Note: the PDK is modified. The flow below ran on ASAP7 with modified .lib files, in which the cells' delays, pin capacitances and power were randomly rescaled. The results are therefore not those of the original ASAP7. The other PDK files (.lef, .gds, wire RC) are unchanged.

### src/rtl/aud_dsp_pkg.sv
// Shared types and default widths for the sample-playback DSP.
// The config struct is what gets frozen while a clip is playing.
package aud_dsp_pkg;

  localparam int unsigned DefDataW  = 16;
  localparam int unsigned DefAddrW  = 20;
  localparam int unsigned DefSpeedW = 3;

  // Widest SPEED_W the config struct can carry.
  localparam int unsigned CfgSpeedW = 8;

  typedef enum logic [2:0] {
    StIdle,
    StPause,
    StWait,
    StRd0,
    StRd1,
    StCalc
  } state_e;

  typedef struct packed {
    logic [CfgSpeedW-1:0] speed;
    logic                 is_slow;
    logic                 interp;
    logic                 reverse;
    logic                 loop;
  } cfg_t;

endpackage

### src/rtl/aud_interp.sv
// Linear interpolation between two neighbouring samples:
// s0 + trunc((s1 - s0) * k / N), with the divide rounding toward zero.
module aud_interp #(
  parameter int unsigned DATA_W  = 16,
  parameter int unsigned SPEED_W = 3
) (
  input  logic signed [DATA_W-1:0]  i_s0,
  input  logic signed [DATA_W-1:0]  i_s1,
  input  logic        [SPEED_W-1:0] i_k,
  input  logic        [SPEED_W:0]   i_n,
  output logic signed [DATA_W-1:0]  o_sample
);

  localparam int unsigned DiffW = DATA_W + 1;
  localparam int unsigned ProdW = DATA_W + SPEED_W + 2;

  logic signed [DiffW-1:0] w_diff;
  logic signed [ProdW-1:0] w_prod;
  logic signed [ProdW-1:0] w_quot;
  logic signed [ProdW-1:0] w_sum;

  always_comb begin
    w_diff = {i_s1[DATA_W-1], i_s1} - {i_s0[DATA_W-1], i_s0};
    w_prod = ProdW'(w_diff) * $signed(ProdW'(i_k));
    w_quot = w_prod / $signed(ProdW'(i_n));
    // Result is bounded by s0 and s1, so truncation back to DATA_W is exact.
    w_sum    = w_quot + ProdW'(i_s0);
    o_sample = DATA_W'(w_sum);
  end

endmodule

### src/rtl/aud_dsp_param.sv
// Sample playback engine: reads a recorded clip from SRAM one sample per DAC
// LR-clock fall, with variable speed, interpolation, reverse, loop and pause.
module aud_dsp_param
  import aud_dsp_pkg::*;
#(
  parameter int unsigned DATA_W  = DefDataW,
  parameter int unsigned ADDR_W  = DefAddrW,
  parameter int unsigned SPEED_W = DefSpeedW
) (
  input  logic               i_clk,
  input  logic               i_rst,
  input  logic               i_start,
  input  logic               i_pause,
  input  logic               i_stop,
  input  logic [SPEED_W-1:0] i_speed,
  input  logic               i_is_slow,
  input  logic               i_interp,
  input  logic               i_reverse,
  input  logic               i_loop,
  input  logic               i_daclrck,
  input  logic [DATA_W-1:0]  i_sram_data,
  input  logic [ADDR_W-1:0]  i_sram_stop_addr,
  output logic [DATA_W-1:0]  o_dac_data,
  output logic               o_dac_valid,
  output logic               o_is_pause,
  output logic               o_done,
  output logic [ADDR_W-1:0]  o_sram_addr
);

  state_e                    r_state;
  cfg_t                      r_cfg;
  cfg_t                      w_cfg_in;
  logic [ADDR_W-1:0]         r_base;
  logic [ADDR_W-1:0]         r_sram_addr;
  logic [SPEED_W-1:0]        r_k;
  logic signed [DATA_W-1:0]  r_s0;
  logic signed [DATA_W-1:0]  r_dac_data;
  logic                      r_dac_valid;
  logic                      r_done;
  logic                      r_pause_pend;
  logic                      r_lrck_prev;

  logic                      w_fall;
  logic                      w_k_wrap;
  logic                      w_end;
  logic [SPEED_W:0]          w_n;
  logic [SPEED_W-1:0]        w_k_next;
  logic [ADDR_W:0]           w_step;
  logic [ADDR_W:0]           w_fwd_sum;
  logic [ADDR_W:0]           w_rev_diff;
  logic [ADDR_W-1:0]         w_base_next;
  logic [ADDR_W-1:0]         w_nbr;
  logic signed [DATA_W-1:0]  w_interp;
  logic signed [DATA_W-1:0]  w_sample;

  always_comb begin
    w_cfg_in = '{
      speed:   CfgSpeedW'(i_speed),
      is_slow: i_is_slow,
      interp:  i_interp,
      reverse: i_reverse,
      loop:    i_loop
    };

    w_fall   = r_lrck_prev & ~i_daclrck;
    w_n      = (SPEED_W+1)'(r_cfg.speed) + (SPEED_W+1)'(1);
    w_k_wrap = (CfgSpeedW'(r_k) == r_cfg.speed);

    // Fast mode jumps N words; slow mode moves one word every N outputs.
    if (r_cfg.is_slow) begin
      w_step   = (ADDR_W+1)'(w_k_wrap);
      w_k_next = w_k_wrap ? '0 : r_k + SPEED_W'(1);
    end else begin
      w_step   = (ADDR_W+1)'(r_cfg.speed) + (ADDR_W+1)'(1);
      w_k_next = '0;
    end

    w_fwd_sum  = {1'b0, r_base} + w_step;
    w_rev_diff = {1'b0, r_base} - w_step;

    if (r_cfg.reverse) begin
      w_end = w_rev_diff[ADDR_W];
    end else begin
      w_end = w_fwd_sum > {1'b0, i_sram_stop_addr};
    end

    if (w_end) begin
      w_base_next = r_cfg.reverse ? i_sram_stop_addr : '0;
    end else if (r_cfg.reverse) begin
      w_base_next = w_rev_diff[ADDR_W-1:0];
    end else begin
      w_base_next = w_fwd_sum[ADDR_W-1:0];
    end

    // Neighbour sits one word ahead in play direction, clamped at the clip edge.
    if (r_cfg.reverse) begin
      w_nbr = (r_base != '0) ? r_base - ADDR_W'(1) : r_base;
    end else begin
      w_nbr = (r_base < i_sram_stop_addr) ? r_base + ADDR_W'(1) : r_base;
    end

    w_sample = (r_cfg.is_slow && r_cfg.interp) ? w_interp : r_s0;
  end

  // s1 is taken straight off the read bus during CALC.
  aud_interp #(
    .DATA_W  (DATA_W),
    .SPEED_W (SPEED_W)
  ) u_interp (
    .i_s0     (r_s0),
    .i_s1     ($signed(i_sram_data)),
    .i_k      (r_k),
    .i_n      (w_n),
    .o_sample (w_interp)
  );

  always_ff @(posedge i_clk) begin
    if (i_rst) begin
      r_state      <= StIdle;
      r_cfg        <= '0;
      r_base       <= '0;
      r_k          <= '0;
      r_s0         <= '0;
      r_pause_pend <= 1'b0;
      r_lrck_prev  <= 1'b0;
      r_dac_data   <= '0;
      r_dac_valid  <= 1'b0;
      r_done       <= 1'b0;
      r_sram_addr  <= '0;
    end else begin
      r_lrck_prev <= i_daclrck;
      r_dac_valid <= 1'b0;
      r_done      <= 1'b0;

      if (i_stop) begin
        r_state      <= StIdle;
        r_pause_pend <= 1'b0;
        r_sram_addr  <= '0;
      end else begin
        unique case (r_state)
          StIdle: begin
            r_sram_addr  <= '0;
            r_pause_pend <= 1'b0;
            if (i_start) begin
              r_state <= StWait;
              r_cfg   <= w_cfg_in;
              r_base  <= i_reverse ? i_sram_stop_addr : '0;
              r_k     <= '0;
            end
          end

          StPause: begin
            if (i_pause) begin
              r_state <= StWait;
              r_cfg   <= w_cfg_in;
            end
          end

          StWait: begin
            if (i_pause || r_pause_pend) begin
              r_state      <= StPause;
              r_pause_pend <= 1'b0;
            end else if (w_fall) begin
              r_state     <= StRd0;
              r_sram_addr <= r_base;
            end
          end

          StRd0: begin
            if (i_pause) r_pause_pend <= 1'b1;
            r_state     <= StRd1;
            r_sram_addr <= w_nbr;
          end

          StRd1: begin
            if (i_pause) r_pause_pend <= 1'b1;
            r_s0    <= i_sram_data;
            r_state <= StCalc;
          end

          StCalc: begin
            if (i_pause) r_pause_pend <= 1'b1;
            r_dac_data  <= w_sample;
            r_dac_valid <= 1'b1;
            r_k         <= w_k_next;
            r_base      <= w_base_next;
            if (w_end && !r_cfg.loop) begin
              r_done       <= 1'b1;
              r_state      <= StIdle;
              r_pause_pend <= 1'b0;
            end else begin
              r_state <= StWait;
            end
          end

          default: r_state <= StIdle;
        endcase
      end
    end
  end

  assign o_dac_data  = r_dac_data;
  assign o_dac_valid = r_dac_valid;
  assign o_is_pause  = (r_state == StPause);
  assign o_done      = r_done;
  assign o_sram_addr = r_sram_addr;

endmodule

### config.mk
export PLATFORM = asap7
export DESIGN_NAME = aud_dsp_param
export DESIGN_NICKNAME = d
export VERILOG_FILES = /design/src/rtl/aud_dsp_pkg.sv /design/src/rtl/aud_interp.sv /design/src/rtl/aud_dsp_param.sv
export SDC_FILE = /design/constraint.sdc
export NUM_CORES = 1
export LEC_CHECK = 0
export BC_NLDM_LIB_FILES = /design/modified/asap7sc7p5t_AO_RVT_FF_nldm_211120.lib /design/modified/asap7sc7p5t_INVBUF_RVT_FF_nldm_220122.lib /design/modified/asap7sc7p5t_OA_RVT_FF_nldm_211120.lib /design/modified/asap7sc7p5t_SIMPLE_RVT_FF_nldm_211120.lib /design/modified/asap7sc7p5t_SEQ_RVT_FF_nldm_220123.lib
export BUFFER_PORTS_ARGS = -buffer_cell BUFx2_ASAP7_75t_R
export CORE_MARGIN = 1
export CORE_UTILIZATION = 55
export CORNER = BC
export DETAILED_ROUTE_END_ITERATION = 8
export PLACE_DENSITY = 0.74
export RECOVER_POWER = 25
export REMOVE_ABC_BUFFERS = 1
export SETUP_SLACK_MARGIN = 30.0
export SYNTH_ARGS = -nofsm -noshare
export SYNTH_HDL_FRONTEND = slang
export SYNTH_HIERARCHICAL = 1
export SYNTH_MINIMUM_KEEP_SIZE = 0
export SYNTH_SLANG_ARGS = --single-unit
### constraint.sdc
# times in ps, capacitances in fF
create_clock -name i_clk -period 2830 [get_ports i_clk]
set_input_delay 141.5 -clock i_clk [delete_from_list [all_inputs] [get_ports i_clk]]
set_output_delay 141.5 -clock i_clk [all_outputs]
set_load 0.5 [all_outputs]
### asap7_excerpts/config.mk
# Some lines of asap7/config.mk
# The design's config.mk overrides what is set with ?=.
export DONT_USE_CELLS          = *x1p*_ASAP7* *xp*_ASAP7*
export DONT_USE_CELLS          += SDF* ICG*
export IO_PLACER_H             ?= M4
export IO_PLACER_V             ?= M5
export MIN_ROUTING_LAYER       ?= M2
export MIN_CLK_ROUTING_LAYER   ?= M4
export MAX_ROUTING_LAYER       ?= M7
### asap7_excerpts/tech.lef
# Some lines of asap7/lef/asap7_tech_1x_201209.lef
LAYER M1
  TYPE ROUTING ;
  DIRECTION VERTICAL ;
  PITCH 0.036 ;
  WIDTH 0.018 ;
END M1
LAYER M2
  TYPE ROUTING ;
  DIRECTION HORIZONTAL ;
  WIDTH 0.018 ;
  PITCH 0.045 0.036 ;
END M2
LAYER M3
  TYPE ROUTING ;
  DIRECTION VERTICAL ;
  PITCH 0.036 ;
  WIDTH 0.018 ;
END M3
LAYER M4
  TYPE ROUTING ;
  DIRECTION HORIZONTAL ;
  PITCH 0.048 ;
  WIDTH 0.024 ;
END M4
LAYER M5
  TYPE ROUTING ;
  DIRECTION VERTICAL ;
  PITCH 0.048 ;
  WIDTH 0.024 ;
END M5
LAYER M6
  TYPE ROUTING ;
  DIRECTION HORIZONTAL ;
  PITCH 0.064 ;
  WIDTH 0.032 ;
END M6
LAYER M7
  TYPE ROUTING ;
  DIRECTION VERTICAL ;
  PITCH 0.064 ;
  WIDTH 0.032 ;
  TYPE ROUTING ;
  DIRECTION VERTICAL ;
END M7
# Some lines of asap7/lef/asap7sc7p5t_28_R_1x_220121a.lef
SITE asap7sc7p5t
  CLASS CORE ;
  SIZE 0.054 BY 0.270 ;
END asap7sc7p5t
### asap7_excerpts/setRC.tcl
# Some lines of asap7/setRC.tcl
# Resistance in kohm and capacitance in fF, per um of wire. Final timing uses extracted values instead.
set_layer_rc -layer M2 -resistance 4.62311E-02 -capacitance 1.84542E-01
set_layer_rc -layer M3 -resistance 3.63251E-02 -capacitance 1.53955E-01
set_layer_rc -layer M4 -resistance 2.03083E-02 -capacitance 1.89434E-01
set_layer_rc -layer M5 -resistance 1.93005E-02 -capacitance 1.71593E-01
set_layer_rc -layer M6 -resistance 1.18619E-02 -capacitance 1.76146E-01
set_layer_rc -layer M7 -resistance 1.25311E-02 -capacitance 1.47030E-01
set_wire_rc -signal -resistance 3.23151E-02 -capacitance 1.73323E-01
set_wire_rc -clock -resistance 5.13971E-02 -capacitance 1.44549E-01
### asap7_excerpts/modified/cells.lib
/* modified .lib (not the original values) */
/* An excerpt, not the whole library; the values are the modified ones that the flow read. It holds,
   for a selection of cell families, the type with the most instances after synthesis. Some cells of
   the worst setup path after layout are included. Delay tables are given for some arcs of that
   path, cut to the rows and columns near its slews and loads. Of an arc's conditions, only those
   that set its delay on the path are kept. Further tables are examples, with their first few index
   points only. Units and nominal conditions, the same in each file, are given once. Other cells,
   attributes and tables are omitted. */
/* /design/modified/asap7sc7p5t_AO_RVT_FF_nldm_211120.lib (modified) */
library (asap7sc7p5t_AO_RVT_FF_nldm_211120) {
  delay_model : table_lookup;
  capacitive_load_unit (1,ff);
  leakage_power_unit : "1pW";
  time_unit : "1ps";
  voltage_unit : "1V";
  nom_voltage : 0.77;
  lu_table_template (delay_template_7x7_x1) {
    variable_1 : input_net_transition;
    variable_2 : total_output_net_capacitance;
  }
  cell (AO21x1_ASAP7_75t_R) {
    area : 0.08748;
    leakage_power () {
      value : 74.6337;
    }
    pin (Y) {
      direction : output;
      function : "(A1 * A2) + (B)";
      max_capacitance : 46.08;
    }
    pin (A1) {
      direction : input;
      capacitance : 0.706809;
    }
    pin (A2) {
      direction : input;
      capacitance : 0.722957;
    }
    pin (B) {
      direction : input;
      capacitance : 0.723288;
    }
  }
  cell (AOI211x1_ASAP7_75t_R) {
    area : 0.17496;
    pin (Y) {
      direction : output;
      function : "(!A1 * !B * !C) + (!A2 * !B * !C)";
      max_capacitance : 46.08;
      timing () {
        related_pin : "A2";
        timing_sense : negative_unate;
        timing_type : combinational;
        cell_fall (delay_template_7x7_x1) {
          index_1 ("10, 20, 40");
          index_2 ("2.88, 5.76, 11.52");
          values ( \
            "16.4054, 25.1747, 42.3478", \
            "18.7166, 27.3937, 44.5963", \
            "23.2853, 31.9187, 49.309" \
          );
        }
      }
    }
    pin (A1) {
      direction : input;
      capacitance : 1.04398;
    }
    pin (A2) {
      direction : input;
      capacitance : 1.13658;
    }
    pin (B) {
      direction : input;
      capacitance : 1.11158;
    }
    pin (C) {
      direction : input;
      capacitance : 1.20804;
    }
  }
}
/* /design/modified/asap7sc7p5t_INVBUF_RVT_FF_nldm_220122.lib (modified) */
library (asap7sc7p5t_INVBUF_RVT_FF_nldm_211120) {
  lu_table_template (delay_template_7x7_x1) {
    variable_1 : input_net_transition;
    variable_2 : total_output_net_capacitance;
  }
  cell (BUFx2_ASAP7_75t_R) {
    area : 0.0729;
    leakage_power () {
      value : 81.7599;
    }
    pin (Y) {
      direction : output;
      function : "A";
      max_capacitance : 92.16;
      timing () {
        related_pin : "A";
        timing_sense : positive_unate;
        timing_type : combinational;
        cell_rise (delay_template_7x7_x1) {
          index_1 ("5, 10");
          index_2 ("5.76, 11.52");
          values ( \
            "10.5858, 14.8538", \
            "11.432, 15.6993" \
          );
        }
      }
    }
    pin (A) {
      direction : input;
      capacitance : 0.571272;
    }
  }
  cell (INVx1_ASAP7_75t_R) {
    area : 0.04374;
    leakage_power () {
      value : 46.315;
    }
    pin (Y) {
      direction : output;
      function : "!A";
      max_capacitance : 46.08;
      timing () {
        related_pin : "A";
        timing_sense : negative_unate;
        timing_type : combinational;
        cell_rise (delay_template_7x7_x1) {
          index_1 ("5, 10");
          index_2 ("0.72, 1.44, 2.88");
          values ( \
            "4.42733, 6.11076, 9.4072", \
            "5.68724, 7.54427, 10.8259" \
          );
        }
      }
    }
    pin (A) {
      direction : input;
      capacitance : 1.00506;
    }
  }
}
/* /design/modified/asap7sc7p5t_OA_RVT_FF_nldm_211120.lib (modified) */
library (asap7sc7p5t_OA_RVT_FF_nldm_211120) {
  lu_table_template (delay_template_7x7_x1) {
    variable_1 : input_net_transition;
    variable_2 : total_output_net_capacitance;
  }
  cell (OA211x2_ASAP7_75t_R) {
    area : 0.11664;
    leakage_power () {
      value : 172.496;
    }
    pin (Y) {
      direction : output;
      function : "(A1 * B * C) + (A2 * B * C)";
      max_capacitance : 92.16;
      timing () {
        related_pin : "B";
        timing_sense : positive_unate;
        timing_type : combinational;
        when : "(A1 * A2 * C)";
        cell_fall (delay_template_7x7_x1) {
          index_1 ("20, 40, 80");
          index_2 ("1.44, 2.88");
          values ( \
            "29.3737, 32.167", \
            "36.125, 38.887", \
            "47.2226, 50.1978" \
          );
        }
      }
    }
    pin (A1) {
      direction : input;
      capacitance : 0.795514;
    }
    pin (A2) {
      direction : input;
      capacitance : 0.838516;
    }
    pin (B) {
      direction : input;
      capacitance : 0.642415;
    }
    pin (C) {
      direction : input;
      capacitance : 0.657474;
    }
  }
}
/* /design/modified/asap7sc7p5t_SIMPLE_RVT_FF_nldm_211120.lib (modified) */
library (asap7sc7p5t_SIMPLE_RVT_FF_nldm_250407) {
  lu_table_template (delay_template_7x7) {
    variable_1 : input_net_transition;
    variable_2 : total_output_net_capacitance;
  }
  power_lut_template (power_template_7x7) {
    variable_1 : input_transition_time;
    variable_2 : total_output_net_capacitance;
  }
  cell (AND2x2_ASAP7_75t_R) {
    area : 0.08748;
    cell_leakage_power : 100.528;
    leakage_power () {
      value : 100.528;
    }
    pin (Y) {
      direction : output;
      function : "(A * B)";
      max_capacitance : 92.16;
    }
    pin (A) {
      direction : input;
      capacitance : 0.62208;
    }
    pin (B) {
      direction : input;
      capacitance : 0.634712;
    }
  }
  cell (AND5x2_ASAP7_75t_R) {
    area : 0.2916;
    pin (Y) {
      direction : output;
      function : "(A * B * C * D * E)";
      max_capacitance : 368.64;
      timing () {
        related_pin : "E";
        timing_sense : positive_unate;
        timing_type : combinational;
        cell_rise (delay_template_7x7) {
          index_1 ("5, 10");
          index_2 ("5.76, 11.52");
          values ( \
            "24.4122, 30.5912", \
            "24.968, 31.1493" \
          );
        }
      }
    }
    pin (A) {
      direction : input;
      capacitance : 1.19529;
    }
    pin (B) {
      direction : input;
      capacitance : 1.14246;
    }
    pin (C) {
      direction : input;
      capacitance : 1.17743;
    }
    pin (D) {
      direction : input;
      capacitance : 1.1408;
    }
    pin (E) {
      direction : input;
      capacitance : 1.12791;
    }
  }
  cell (MAJx2_ASAP7_75t_R) {
    area : 0.13122;
    cell_leakage_power : 133.707;
    leakage_power () {
      value : 133.707;
    }
    pin (Y) {
      direction : output;
      function : "(A * B) + (A * C) + (B * C)";
      max_capacitance : 92.16;
      timing () {
        related_pin : "C";
        timing_sense : positive_unate;
        timing_type : combinational;
        when : "(!A * B)";
        cell_fall (delay_template_7x7) {
          index_1 ("5, 10, 20");
          index_2 ("1.44, 2.88");
          values ( \
            "18.5048, 20.9226", \
            "19.7911, 22.2067", \
            "22.1113, 24.5219" \
          );
        }
      }
    }
    pin (A) {
      direction : input;
      capacitance : 0.686493;
    }
    pin (B) {
      direction : input;
      capacitance : 1.30073;
    }
    pin (C) {
      direction : input;
      capacitance : 1.12014;
    }
  }
  cell (NAND2x1_ASAP7_75t_R) {
    area : 0.08748;
    cell_leakage_power : 80.3251;
    leakage_power () {
      value : 80.3251;
    }
    pin (Y) {
      direction : output;
      function : "(!A) + (!B)";
      max_capacitance : 46.08;
      timing () {
        related_pin : "A";
        timing_sense : negative_unate;
        timing_type : combinational;
        cell_fall (delay_template_7x7) {
          index_1 ("5, 10");
          index_2 ("0.72, 1.44");
          values ( \
            "4.42203, 5.59199", \
            "5.09084, 6.38974" \
          );
        }
      }
      internal_power () {
        related_pin : "B";
        rise_power (power_template_7x7) {
          index_1 ("5, 10, 20");
          index_2 ("0.72, 1.44");
          values ( \
            "0.204604, 0.223698", \
            "0.186611, 0.203177", \
            "0.18025, 0.19016" \
          );
        }
      }
    }
    pin (A) {
      direction : input;
      capacitance : 1.1653;
    }
    pin (B) {
      direction : input;
      capacitance : 1.16699;
    }
  }
  cell (NOR2x1_ASAP7_75t_R) {
    area : 0.08748;
    cell_leakage_power : 45.8729;
    leakage_power () {
      value : 45.8729;
    }
    pin (Y) {
      direction : output;
      function : "(!A * !B)";
      max_capacitance : 46.08;
      timing () {
        related_pin : "A";
        timing_sense : negative_unate;
        timing_type : combinational;
        cell_rise (delay_template_7x7) {
          index_1 ("5, 10, 20");
          index_2 ("0.72, 1.44");
          values ( \
            "5.35426, 6.84497", \
            "6.316, 7.85429", \
            "7.55503, 9.38909" \
          );
        }
      }
    }
    pin (A) {
      direction : input;
      capacitance : 1.57969;
    }
    pin (B) {
      direction : input;
      capacitance : 1.60108;
    }
  }
  cell (OR3x1_ASAP7_75t_R) {
    area : 0.08748;
    cell_leakage_power : 125.228;
    leakage_power () {
      value : 125.228;
    }
    pin (Y) {
      direction : output;
      function : "(A) + (B) + (C)";
      max_capacitance : 46.08;
      timing () {
        related_pin : "A";
        timing_sense : positive_unate;
        timing_type : combinational;
        cell_fall (delay_template_7x7) {
          index_1 ("10, 20, 40");
          index_2 ("1.44, 2.88");
          values ( \
            "15.6855, 18.7524", \
            "17.7348, 20.8019", \
            "21.0042, 24.1502" \
          );
        }
      }
    }
    pin (A) {
      direction : input;
      capacitance : 0.790971;
    }
    pin (B) {
      direction : input;
      capacitance : 0.741956;
    }
    pin (C) {
      direction : input;
      capacitance : 0.781984;
    }
  }
  cell (XNOR2x1_ASAP7_75t_R) {
    area : 0.17496;
    pin (Y) {
      direction : output;
      function : "(A * B) + (!A * !B)";
      max_capacitance : 46.08;
      timing () {
        related_pin : "B";
        timing_sense : positive_unate;
        timing_type : combinational;
        when : "A";
        cell_rise (delay_template_7x7) {
          index_1 ("5, 10, 20");
          index_2 ("2.88, 5.76, 11.52");
          values ( \
            "15.6719, 19.3448, 26.0979", \
            "16.4671, 20.1556, 26.9172", \
            "17.9779, 21.6742, 28.454" \
          );
        }
      }
    }
    pin (A) {
      direction : input;
      capacitance : 1.86615;
    }
    pin (B) {
      direction : input;
      capacitance : 1.88616;
    }
  }
  cell (XNOR2x2_ASAP7_75t_R) {
    area : 0.16038;
    cell_leakage_power : 185.238;
    leakage_power () {
      value : 185.238;
    }
    pin (Y) {
      direction : output;
      function : "(A * B) + (!A * !B)";
      max_capacitance : 92.16;
      internal_power () {
        related_pin : "B";
        rise_power (power_template_7x7) {
          index_1 ("5, 10");
          index_2 ("1.44, 2.88");
          values ( \
            "1.16595, 1.18435", \
            "1.15481, 1.17211" \
          );
        }
      }
    }
    pin (A) {
      direction : input;
      capacitance : 1.20129;
    }
    pin (B) {
      direction : input;
      capacitance : 1.12592;
    }
  }
}
/* /design/modified/asap7sc7p5t_SEQ_RVT_FF_nldm_220123.lib (modified) */
library (asap7sc7p5t_SEQ_RVT_FF_nldm_220123) {
  lu_table_template (delay_template_7x7) {
    variable_1 : input_net_transition;
    variable_2 : total_output_net_capacitance;
  }
  power_lut_template (passive_power_template_7x1) {
    variable_1 : input_transition_time;
  }
  cell (DFFHQNx1_ASAP7_75t_R) {
    area : 0.2916;
    leakage_power () {
      value : 140.149;
    }
    pin (QN) {
      direction : output;
      function : "IQN";
      max_capacitance : 46.08;
      timing () {
        related_pin : "CLK";
        timing_sense : non_unate;
        timing_type : rising_edge;
        cell_rise (delay_template_7x7) {
          index_1 ("5, 10");
          index_2 ("0.72, 1.44, 2.88");
          values ( \
            "20.928, 22.9934, 26.3704", \
            "21.9032, 23.944, 27.3248" \
          );
        }
      }
    }
    pin (CLK) {
      direction : input;
      capacitance : 0.50635;
      internal_power () {
        when : "(!D * !QN)";
        fall_power (passive_power_template_7x1) {
          index_1 ("5, 10");
          values ( \
            "0.562052, 0.557515" \
          );
        }
      }
    }
    pin (D) {
      direction : input;
      capacitance : 0.602709;
    }
    ff (IQN,IQNN) {
      clocked_on : "CLK";
      next_state : "!D";
    }
  }
}
(results with the modified .lib)
# Word-level counts from Yosys, hierarchy flattened

Index checks and enable logic that the tools add are counted.

Flip-flop bits (word level): 94
Output and inout port bits: 39
Word-level logic and storage cells: 98

Add/sub/neg operators: 9
$mul: 1
Div/mod/pow operators: 1
$lt $le $gt $ge: 2
Eq/ne operators: 12
Mux-type cells: 34
Bitwise logic cells: 4
Reductions and logical operators: 20

Operators with widths:

| operator                                            | number |
|---|---|
| two-way mux 20 bit                                  | 10 |
| case mux 20 bit (3 select lines)                    | 1 |
| case mux 20 bit (2 select lines)                    | 1 |
| two-way mux 12 bit                                  | 2 |
| case mux 12 bit (2 select lines)                    | 1 |
| adder 20 x 21 -> 21 bit                             | 1 |
| divider 21 x 5 -> 21 bit                            | 1 |
| greater-than comparator 21 x 20 -> 1 bit            | 1 |
| multiplier 17 x 4 -> 21 bit                         | 1 |
| two-way mux 3 bit                                   | 7 |
| subtractor 20 x 21 -> 21 bit                        | 1 |
| adder 20 x 1 -> 20 bit (second input constant)      | 1 |
| less-than comparator 20 bit                         | 1 |
| nonzero test 20 bit                                 | 1 |
| subtractor 20 x 1 -> 20 bit (second input constant) | 1 |
| case mux 3 bit (6 select lines)                     | 1 |
| subtractor 16 x 16 -> 17 bit                        | 1 |
| adder 16 bit                                        | 1 |
| two-way mux 16 bit                                  | 1 |
| inequality test 2 bit (second input constant)       | 5 |
| adder 8 x 1 -> 9 bit (second input constant)        | 1 |
| two-way mux 9 bit                                   | 1 |
| AND reduction 3 bit                                 | 3 |
| == test 3 x 8 -> 1 bit                              | 1 |
| other kinds (23)                                    | 37 |

# Longest topological paths before layout

Word-level depth: 8
Gate-level depth with buffers: 126
Mapped depth without buffers: 110

# Cells and area by module

The synthesis kept the hierarchy.

Modules (own cells, without submodules):

| module        | instances | cells an instance | area an instance (um^2) | sequential area each (um^2) |
|---|---|---|---|---|
| aud_interp    | 1         | 1759              | 198.463                 | 0.000 |
| aud_dsp_param | 1         | 1009              | 119.643                 | 25.952 |

# Least setup slack after synthesis

OpenSTA, ideal clock, no wires.

Kind: input to register
Start: in i_sram_data[5]
End: reg r_dac_data[12], in the netlist o_dac_data[12]
Setup time: 9.3 ps
Data arrival time: 2388.2 ps
Data required time: 2820.7 ps
Slack: 432.5 ps
Stages: 115
Buffers on the path: 9
Cell sequence: BUFx4f XNOR2x1 AND2x2 AND5x2 AOI211x1 OR3x1 MAJx2 MAJx2 MAJx2 MAJx2 MAJx2 MAJx2 FAx1 BUFx2 AND2x2 XNOR2x2 FAx1 NOR2x1 [79 not listed] OA211x2 AO222x2 BUFx4f AO21x1 XNOR2x1 FAx1 OA211x2 AO21x1 OR4x1 MAJx2 MAJx2 AO22x1 AO21x1 AO21x1 XOR2x2 NAND2x1 OA211x2 AOI211x1

Word-level cells in the longest chain between the ends: 5

Ends and longest elaborated chain:

| what                         | RTL line             | text |
|---|---|---|
| start, declared              | aud_dsp_param.sv:21  | `input logic [DATA_W-1:0] i_sram_data,` |
| subtractor 16 x 16 -> 17 bit | aud_interp.sv:23     | `w_diff = {i_s1[DATA_W-1], i_s1} - {i_s0[DATA_W-1], i_s0};` |
| multiplier 17 x 4 -> 21 bit  | aud_interp.sv:24     | `w_prod = ProdW'(w_diff) * $signed(ProdW'(i_k));` |
| divider 21 x 5 -> 21 bit     | aud_interp.sv:25     | `w_quot = w_prod / $signed(ProdW'(i_n));` |
| adder 16 bit                 | aud_interp.sv:27     | `w_sum = w_quot + ProdW'(i_s0);` |
| named net w_interp[12]       | aud_dsp_param.sv:53  | `logic signed [DATA_W-1:0] w_interp;` |
| two-way mux 16 bit           | aud_dsp_param.sv:102 | `w_sample = (r_cfg.is_slow && r_cfg.interp) ? w_interp : r_s0;` |
| end signal, assigned         | aud_dsp_param.sv:183 | `r_dac_data <= w_sample;` |
| end, declared                | aud_dsp_param.sv:37  | `logic signed [DATA_W-1:0] r_dac_data;` |

The timed path passes the listed nets, and every way through them passes these cells.
A chain may end at the register's enable or synchronous reset.

# Worst setup path after layout

Same ends and word-level chain as after synthesis.

# Use of the excerpt's cells after synthesis

Cells by type:

| library cell                  | number | area (um^2) |
|---|---|---|
| NAND2x1                       | 220    | 19.246 |
| INVx1                         | 215    | 9.404 |
| AO21x1                        | 201    | 17.583 |
| AND2x2                        | 185    | 16.184 |
| XNOR2x2                       | 183    | 29.350 |
| BUFx2                         | 180    | 13.122 |
| OA211x2                       | 123    | 14.347 |
| OR3x1                         | 109    | 9.535 |
| NOR2x1                        | 91     | 7.961 |
| DFFHQNx1                      | 89     | 25.952 |
| AOI211x1                      | 55     | 9.623 |
| MAJx2                         | 43     | 5.642 |
| XNOR2x1                       | 11     | 1.925 |
| AND5x2                        | 1      | 0.292 |
| types not in the excerpt (42) | 1062   | 137.941 |
| total                         | 2768   | 318.106 |

# Slew, load and delay along the final worst setup path

Loads are pin plus wire capacitance. Wire resistance can move a delay away from a plain table lookup.

Kind: input to register
Arrival at the input port: 141.5 ps

Arcs:

| library cell    | pins  | transitions | input wire delay (ps) | input slew (ps) | fanout | load (fF) | arc delay (ps) |
|---|---|---|---|---|---|---|---|
| BUFx2           | A->Y  | rise->rise  | 0.0                   | 0.1             | 7      | 8.66      | 11.4 |
| XNOR2x1         | B->Y  | rise->rise  | 1.1                   | 17.1            | 4      | 3.95      | 18.7 |
| AND2x2          | B->Y  | rise->rise  | 0.4                   | 35.0            | 2      | 2.04      | 15.2 |
| AND5x2          | E->Y  | rise->rise  | 0.1                   | 7.4             | 5      | 5.80      | 24.3 |
| AOI211x1        | A2->Y | rise->fall  | 1.0                   | 17.9            | 3      | 3.39      | 19.7 |
| OR3x1           | A->Y  | fall->fall  | 0.3                   | 31.0            | 1      | 1.54      | 19.7 |
| MAJx2           | C->Y  | fall->fall  | 0.2                   | 9.6             | 1      | 1.40      | 19.5 |
| MAJx2           | C->Y  | fall->fall  | 0.2                   | 8.9             | 2      | 2.70      | 21.6 |
| MAJx2           | C->Y  | fall->fall  | 0.2                   | 12.3            | 1      | 1.33      | 20.1 |
| MAJx2           | C->Y  | fall->fall  | 0.1                   | 9.2             | 2      | 2.59      | 21.4 |
| MAJx2           | C->Y  | fall->fall  | 0.2                   | 12.3            | 1      | 1.24      | 20.0 |
| MAJx2           | C->Y  | fall->fall  | 0.1                   | 8.4             | 1      | 2.20      | 20.6 |
| [83 not listed] | n/a   | n/a         | n/a                   | n/a             | n/a    | n/a       | n/a |
| OA211x2         | A2->Y | fall->fall  | 0.3                   | 52.2            | 1      | 0.84      | 32.6 |
| AO21x1          | B->Y  | fall->fall  | 0.1                   | 10.6            | 1      | 0.96      | 12.7 |
| OR4x1           | D->Y  | fall->fall  | 0.1                   | 7.0             | 1      | 1.46      | 20.6 |
| MAJx2           | C->Y  | fall->fall  | 0.2                   | 10.0            | 2      | 2.61      | 21.6 |
| MAJx2           | C->Y  | fall->fall  | 0.2                   | 12.1            | 2      | 1.95      | 21.0 |
| AO22x1          | B2->Y | fall->fall  | 0.2                   | 10.7            | 2      | 2.28      | 17.4 |
| AO21x1          | A2->Y | fall->fall  | 0.2                   | 12.1            | 3      | 2.91      | 16.0 |
| AO21x1          | A1->Y | fall->fall  | 0.2                   | 13.5            | 1      | 1.33      | 13.9 |
| XOR2x2          | B->Y  | fall->rise  | 0.1                   | 7.7             | 1      | 1.23      | 20.8 |
| NAND2x1         | A->Y  | rise->fall  | 0.1                   | 7.1             | 1      | 0.75      | 4.8 |
| OA211x2         | B->Y  | fall->fall  | 0.0                   | 20.7            | 1      | 1.28      | 29.3 |
| AOI211x1        | B->Y  | fall->rise  | 0.1                   | 13.3            | 1      | 0.64      | 8.1 |

Data arrival time: 2722.9 ps
Data required time: 2845.7 ps
Slack: 122.8 ps

(results with the modified .lib)
==> flow_metrics.tcl <==
set metrics [dict create \
    netlist_top_cells_count "NAND2x1, INVx1, AO21x1, AND2x2, XNOR2x2" \
    gp_congestion 0.616 \
    grt_pass1_vias 23378 \
    routed_wl_um 7800 \
    cts.sinks 89 \
    tightest_slew_ps 230 \
    critPathLaunchType "input port" \
    nets 2756 \
    seq_area_um2 26.0 \
    path_common_cell "AO21x1" \
    synth_top_area_cell "XNOR2x2" \
    ys_types 56 \
    hold_path.startpoint "o_sram_addr[5]" \
    dieArea_um2 679 \
    min_to "o_sram_addr[5]" \
    r2r_slack_ps 182 \
    critPathCaptureType "flip-flop" \
    final_cells 2862 \
    drive_above_1_share 0.392 \
    hold_viol 0 \
    synth.most_common_cell "NAND2x1" \
    vias 26875 \
    track_usage 0.133 \
    area_growth_syn_to_layout_pct -0.0871 \
    grt_max_degree 73 \
    fmax_mhz 369 \
    die_h_um 26.0 \
    ys_warn_count 33 \
    path_delay_family "compound AO/OA/AOI/OAI gates" \
    multi_input_area_um2 267 \
    post_cts_resized 0 \
    clock_latency_ps 25 \
    min_period_ps 2707 \
    place.detailed.hpwl_um 6030 \
    postCtsSetupRepairBufs 0 \
    crit_type "in -> reg" \
    ctsRootBufferMaster "BUFx8" \
    antenna_left 0 \
    worst_clock_skew_ps 2.90 \
    reg2regPathDepth 107 \
    synth_xor_area_frac 0.124 \
    status "complete, no violations" \
    drt_pass1_iterations 4 \
    cap_violations 0 \
    cts_tree "built" \
    initialDrtViolationCount 812 \
    mappedNetlistArea_um2 318 \
    synth_flop_cell "DFFHQNx1" \
    cts_max_level 3 \
    yosys.area_share.adder 0.0344 \
    critPathMaxFanout 15 \
    rows 88 \
    cts_buffers 9 \
    relSlewSlack 0.280 \
    grt_pass1_wl_um 12000 \
    cp_slowest_cell "FAx1" \
    setup_violations 0 \
    regToRegEndpoint "o_dac_data[12]" \
    synth_area_leaders "XNOR2x2, DFFHQNx1, NAND2x1" \
    synth_seq_area_share 0.0816 \
    avgSynthCellArea_um2 0.115 \
    synth_top_area_frac 0.0923 \
    grt_overflow 0 \
    route.detailed.drc 0 \
    synth_compound_area_frac 0.373 \
    num_io_pins 88 \
    synth_cells 2768 \
    post-route-period-util 0.957 \
    viasPerCell 9.39 \
    start_util 0.558 \
    hold_path_class "reg -> reg" \
    crit_arrival_ps 2723 \
    antennaDiodeCount 0 \
    max_stage_delay_ps 82 \
    cts-hold-fix-buffers 0 \
    hold_depth 1 \
    yosys.area_share.simple 0.309 \
    rsz0062_at_grt "false" \
    placedCellCount 2842 \
    synthArstFlopShare 0 \
    synth_comb_area_leader "compound AO/OA/AOI/OAI gates" \
    critPathBufInv 4 \
    slew_viol_final 0 \
    port_buffers 87 \
    core_area_um2 570 \
    reg2reg_from "r_s0[5]" \
    wl_per_cell_um 2.72 \
    fillerInstances 3036 \
    die_w_um 26.0 \
    cp_data_required_time_ps 2846 \
    synth_seq_cells 89 \
    clk_pin_slew_ps 10 \
    setup_tns_ps 0 \
    clockBufferDepth 2 \
]
-- registers in the layout, summed over array words and instances (netlist names) --
| signal | cells |
|---|---|
| o_dac_valid | 1 |
| r_s0 | 16 |
| r_base | 20 |
| o_sram_addr | 20 |
| o_done | 1 |
| r_cfg | 7 |
| r_k | 3 |
| r_pause_pend | 1 |
| o_dac_data | 16 |
| r_state | 3 |
| r_lrck_prev | 1 |
-- logic make-up (layout without fill, tap and decap cells) --
group                    Yosys count  in the layout
flip-flops                        89             89
adder cells (fa/ha/maj)           69             69
buffers and inverters            419            337
AO/OA/AOI/OAI                    904            904
AND/OR/NAND/NOR                 1043           1043
XOR/XNOR                         244            244
-- final cells by class --
type	instances	share of cell area
clock buffers	10	0.00569
inverters	220	0.0306
repair buffers	101	0.0240
flip-flops and latches	89	0.0817
well taps	176	0.0161
multi-input cells	2260	0.840
clock inverters	6	0.00161
-- worst reg2reg max path, delay by kind of cell (launching register included) --
family	cells	stage delay (ps)
AOI/OAI and AO/OA	51	1270
adders and majority gates	19	603
and+or+nand+nor	24	474
xor gates and xnor gates	9	194
buffers and inverters	4	70
DFF	1	28
-- per-stage QoR --
stage / worst slack, ps / utilization / cell area [µm²] / hold slack [ps]
floorplan: 223 / - / 303 / 24.8
global placement: 136 / 0.553 / 315 / 25.4
detailed placement: 91.5 / 0.553 / 315 / 25.6
CTS: 113 / 0.557 / 317 / 25.7
global route: 60.5 / 0.558 / 318 / 26.2
finish: 123 / 0.558 / 318 / 25.7
-- routing by layer --
layer  global-route usage  wire (µm)
M3                  0.282       3940
M6                      0          4
M4                 0.0290        948
M5                 0.0126        101
M7                      0          0
M2                  0.319       2800
-- cell usage in the layout (no fill, tap or decap), drive strengths merged, types with 21 or more instances in the layout --
| master | instances |
|---|---|
| INV | 226 |
| NAND2 | 220 |
| AO21 | 206 |
| XNOR2 | 194 |
| AND2 | 185 |
| AND3 | 136 |
| OA211 | 123 |
| OR3 | 112 |
| BUF | 111 |
| OA21 | 110 |
| NOR2 | 91 |
| DFFHQN | 89 |
| OR2 | 76 |
| AND4 | 71 |
| OR4 | 71 |
| AOI211 | 55 |
| AOI21 | 55 |
| XOR2 | 50 |
| OAI21 | 46 |
| MAJ | 43 |
| OA31 | 41 |
| AO31 | 40 |
| AO32 | 40 |
| AO22 | 39 |
| AO221 | 28 |
| NAND3 | 27 |
| FA | 26 |
| AO211 | 25 |
| AOI22 | 25 |
| OAI22 | 21 |
-- worst max path at each step --
stage / to / cells after the start / start
floorplan: o_dac_data[12] / 107 / i_sram_data[5]
global placement: o_dac_data[12] / 108 / i_sram_data[5]
detailed placement: o_dac_data[12] / 107 / i_sram_data[5]
CTS: o_dac_data[12] / 107 / i_sram_data[5]
global route: o_dac_data[12] / 107 / i_sram_data[5]
finish: o_dac_data[12] / 107 / i_sram_data[5]
Power is not shown: default switching activity piles up to over one toggle a cycle in this logic, so the estimate is an artifact.
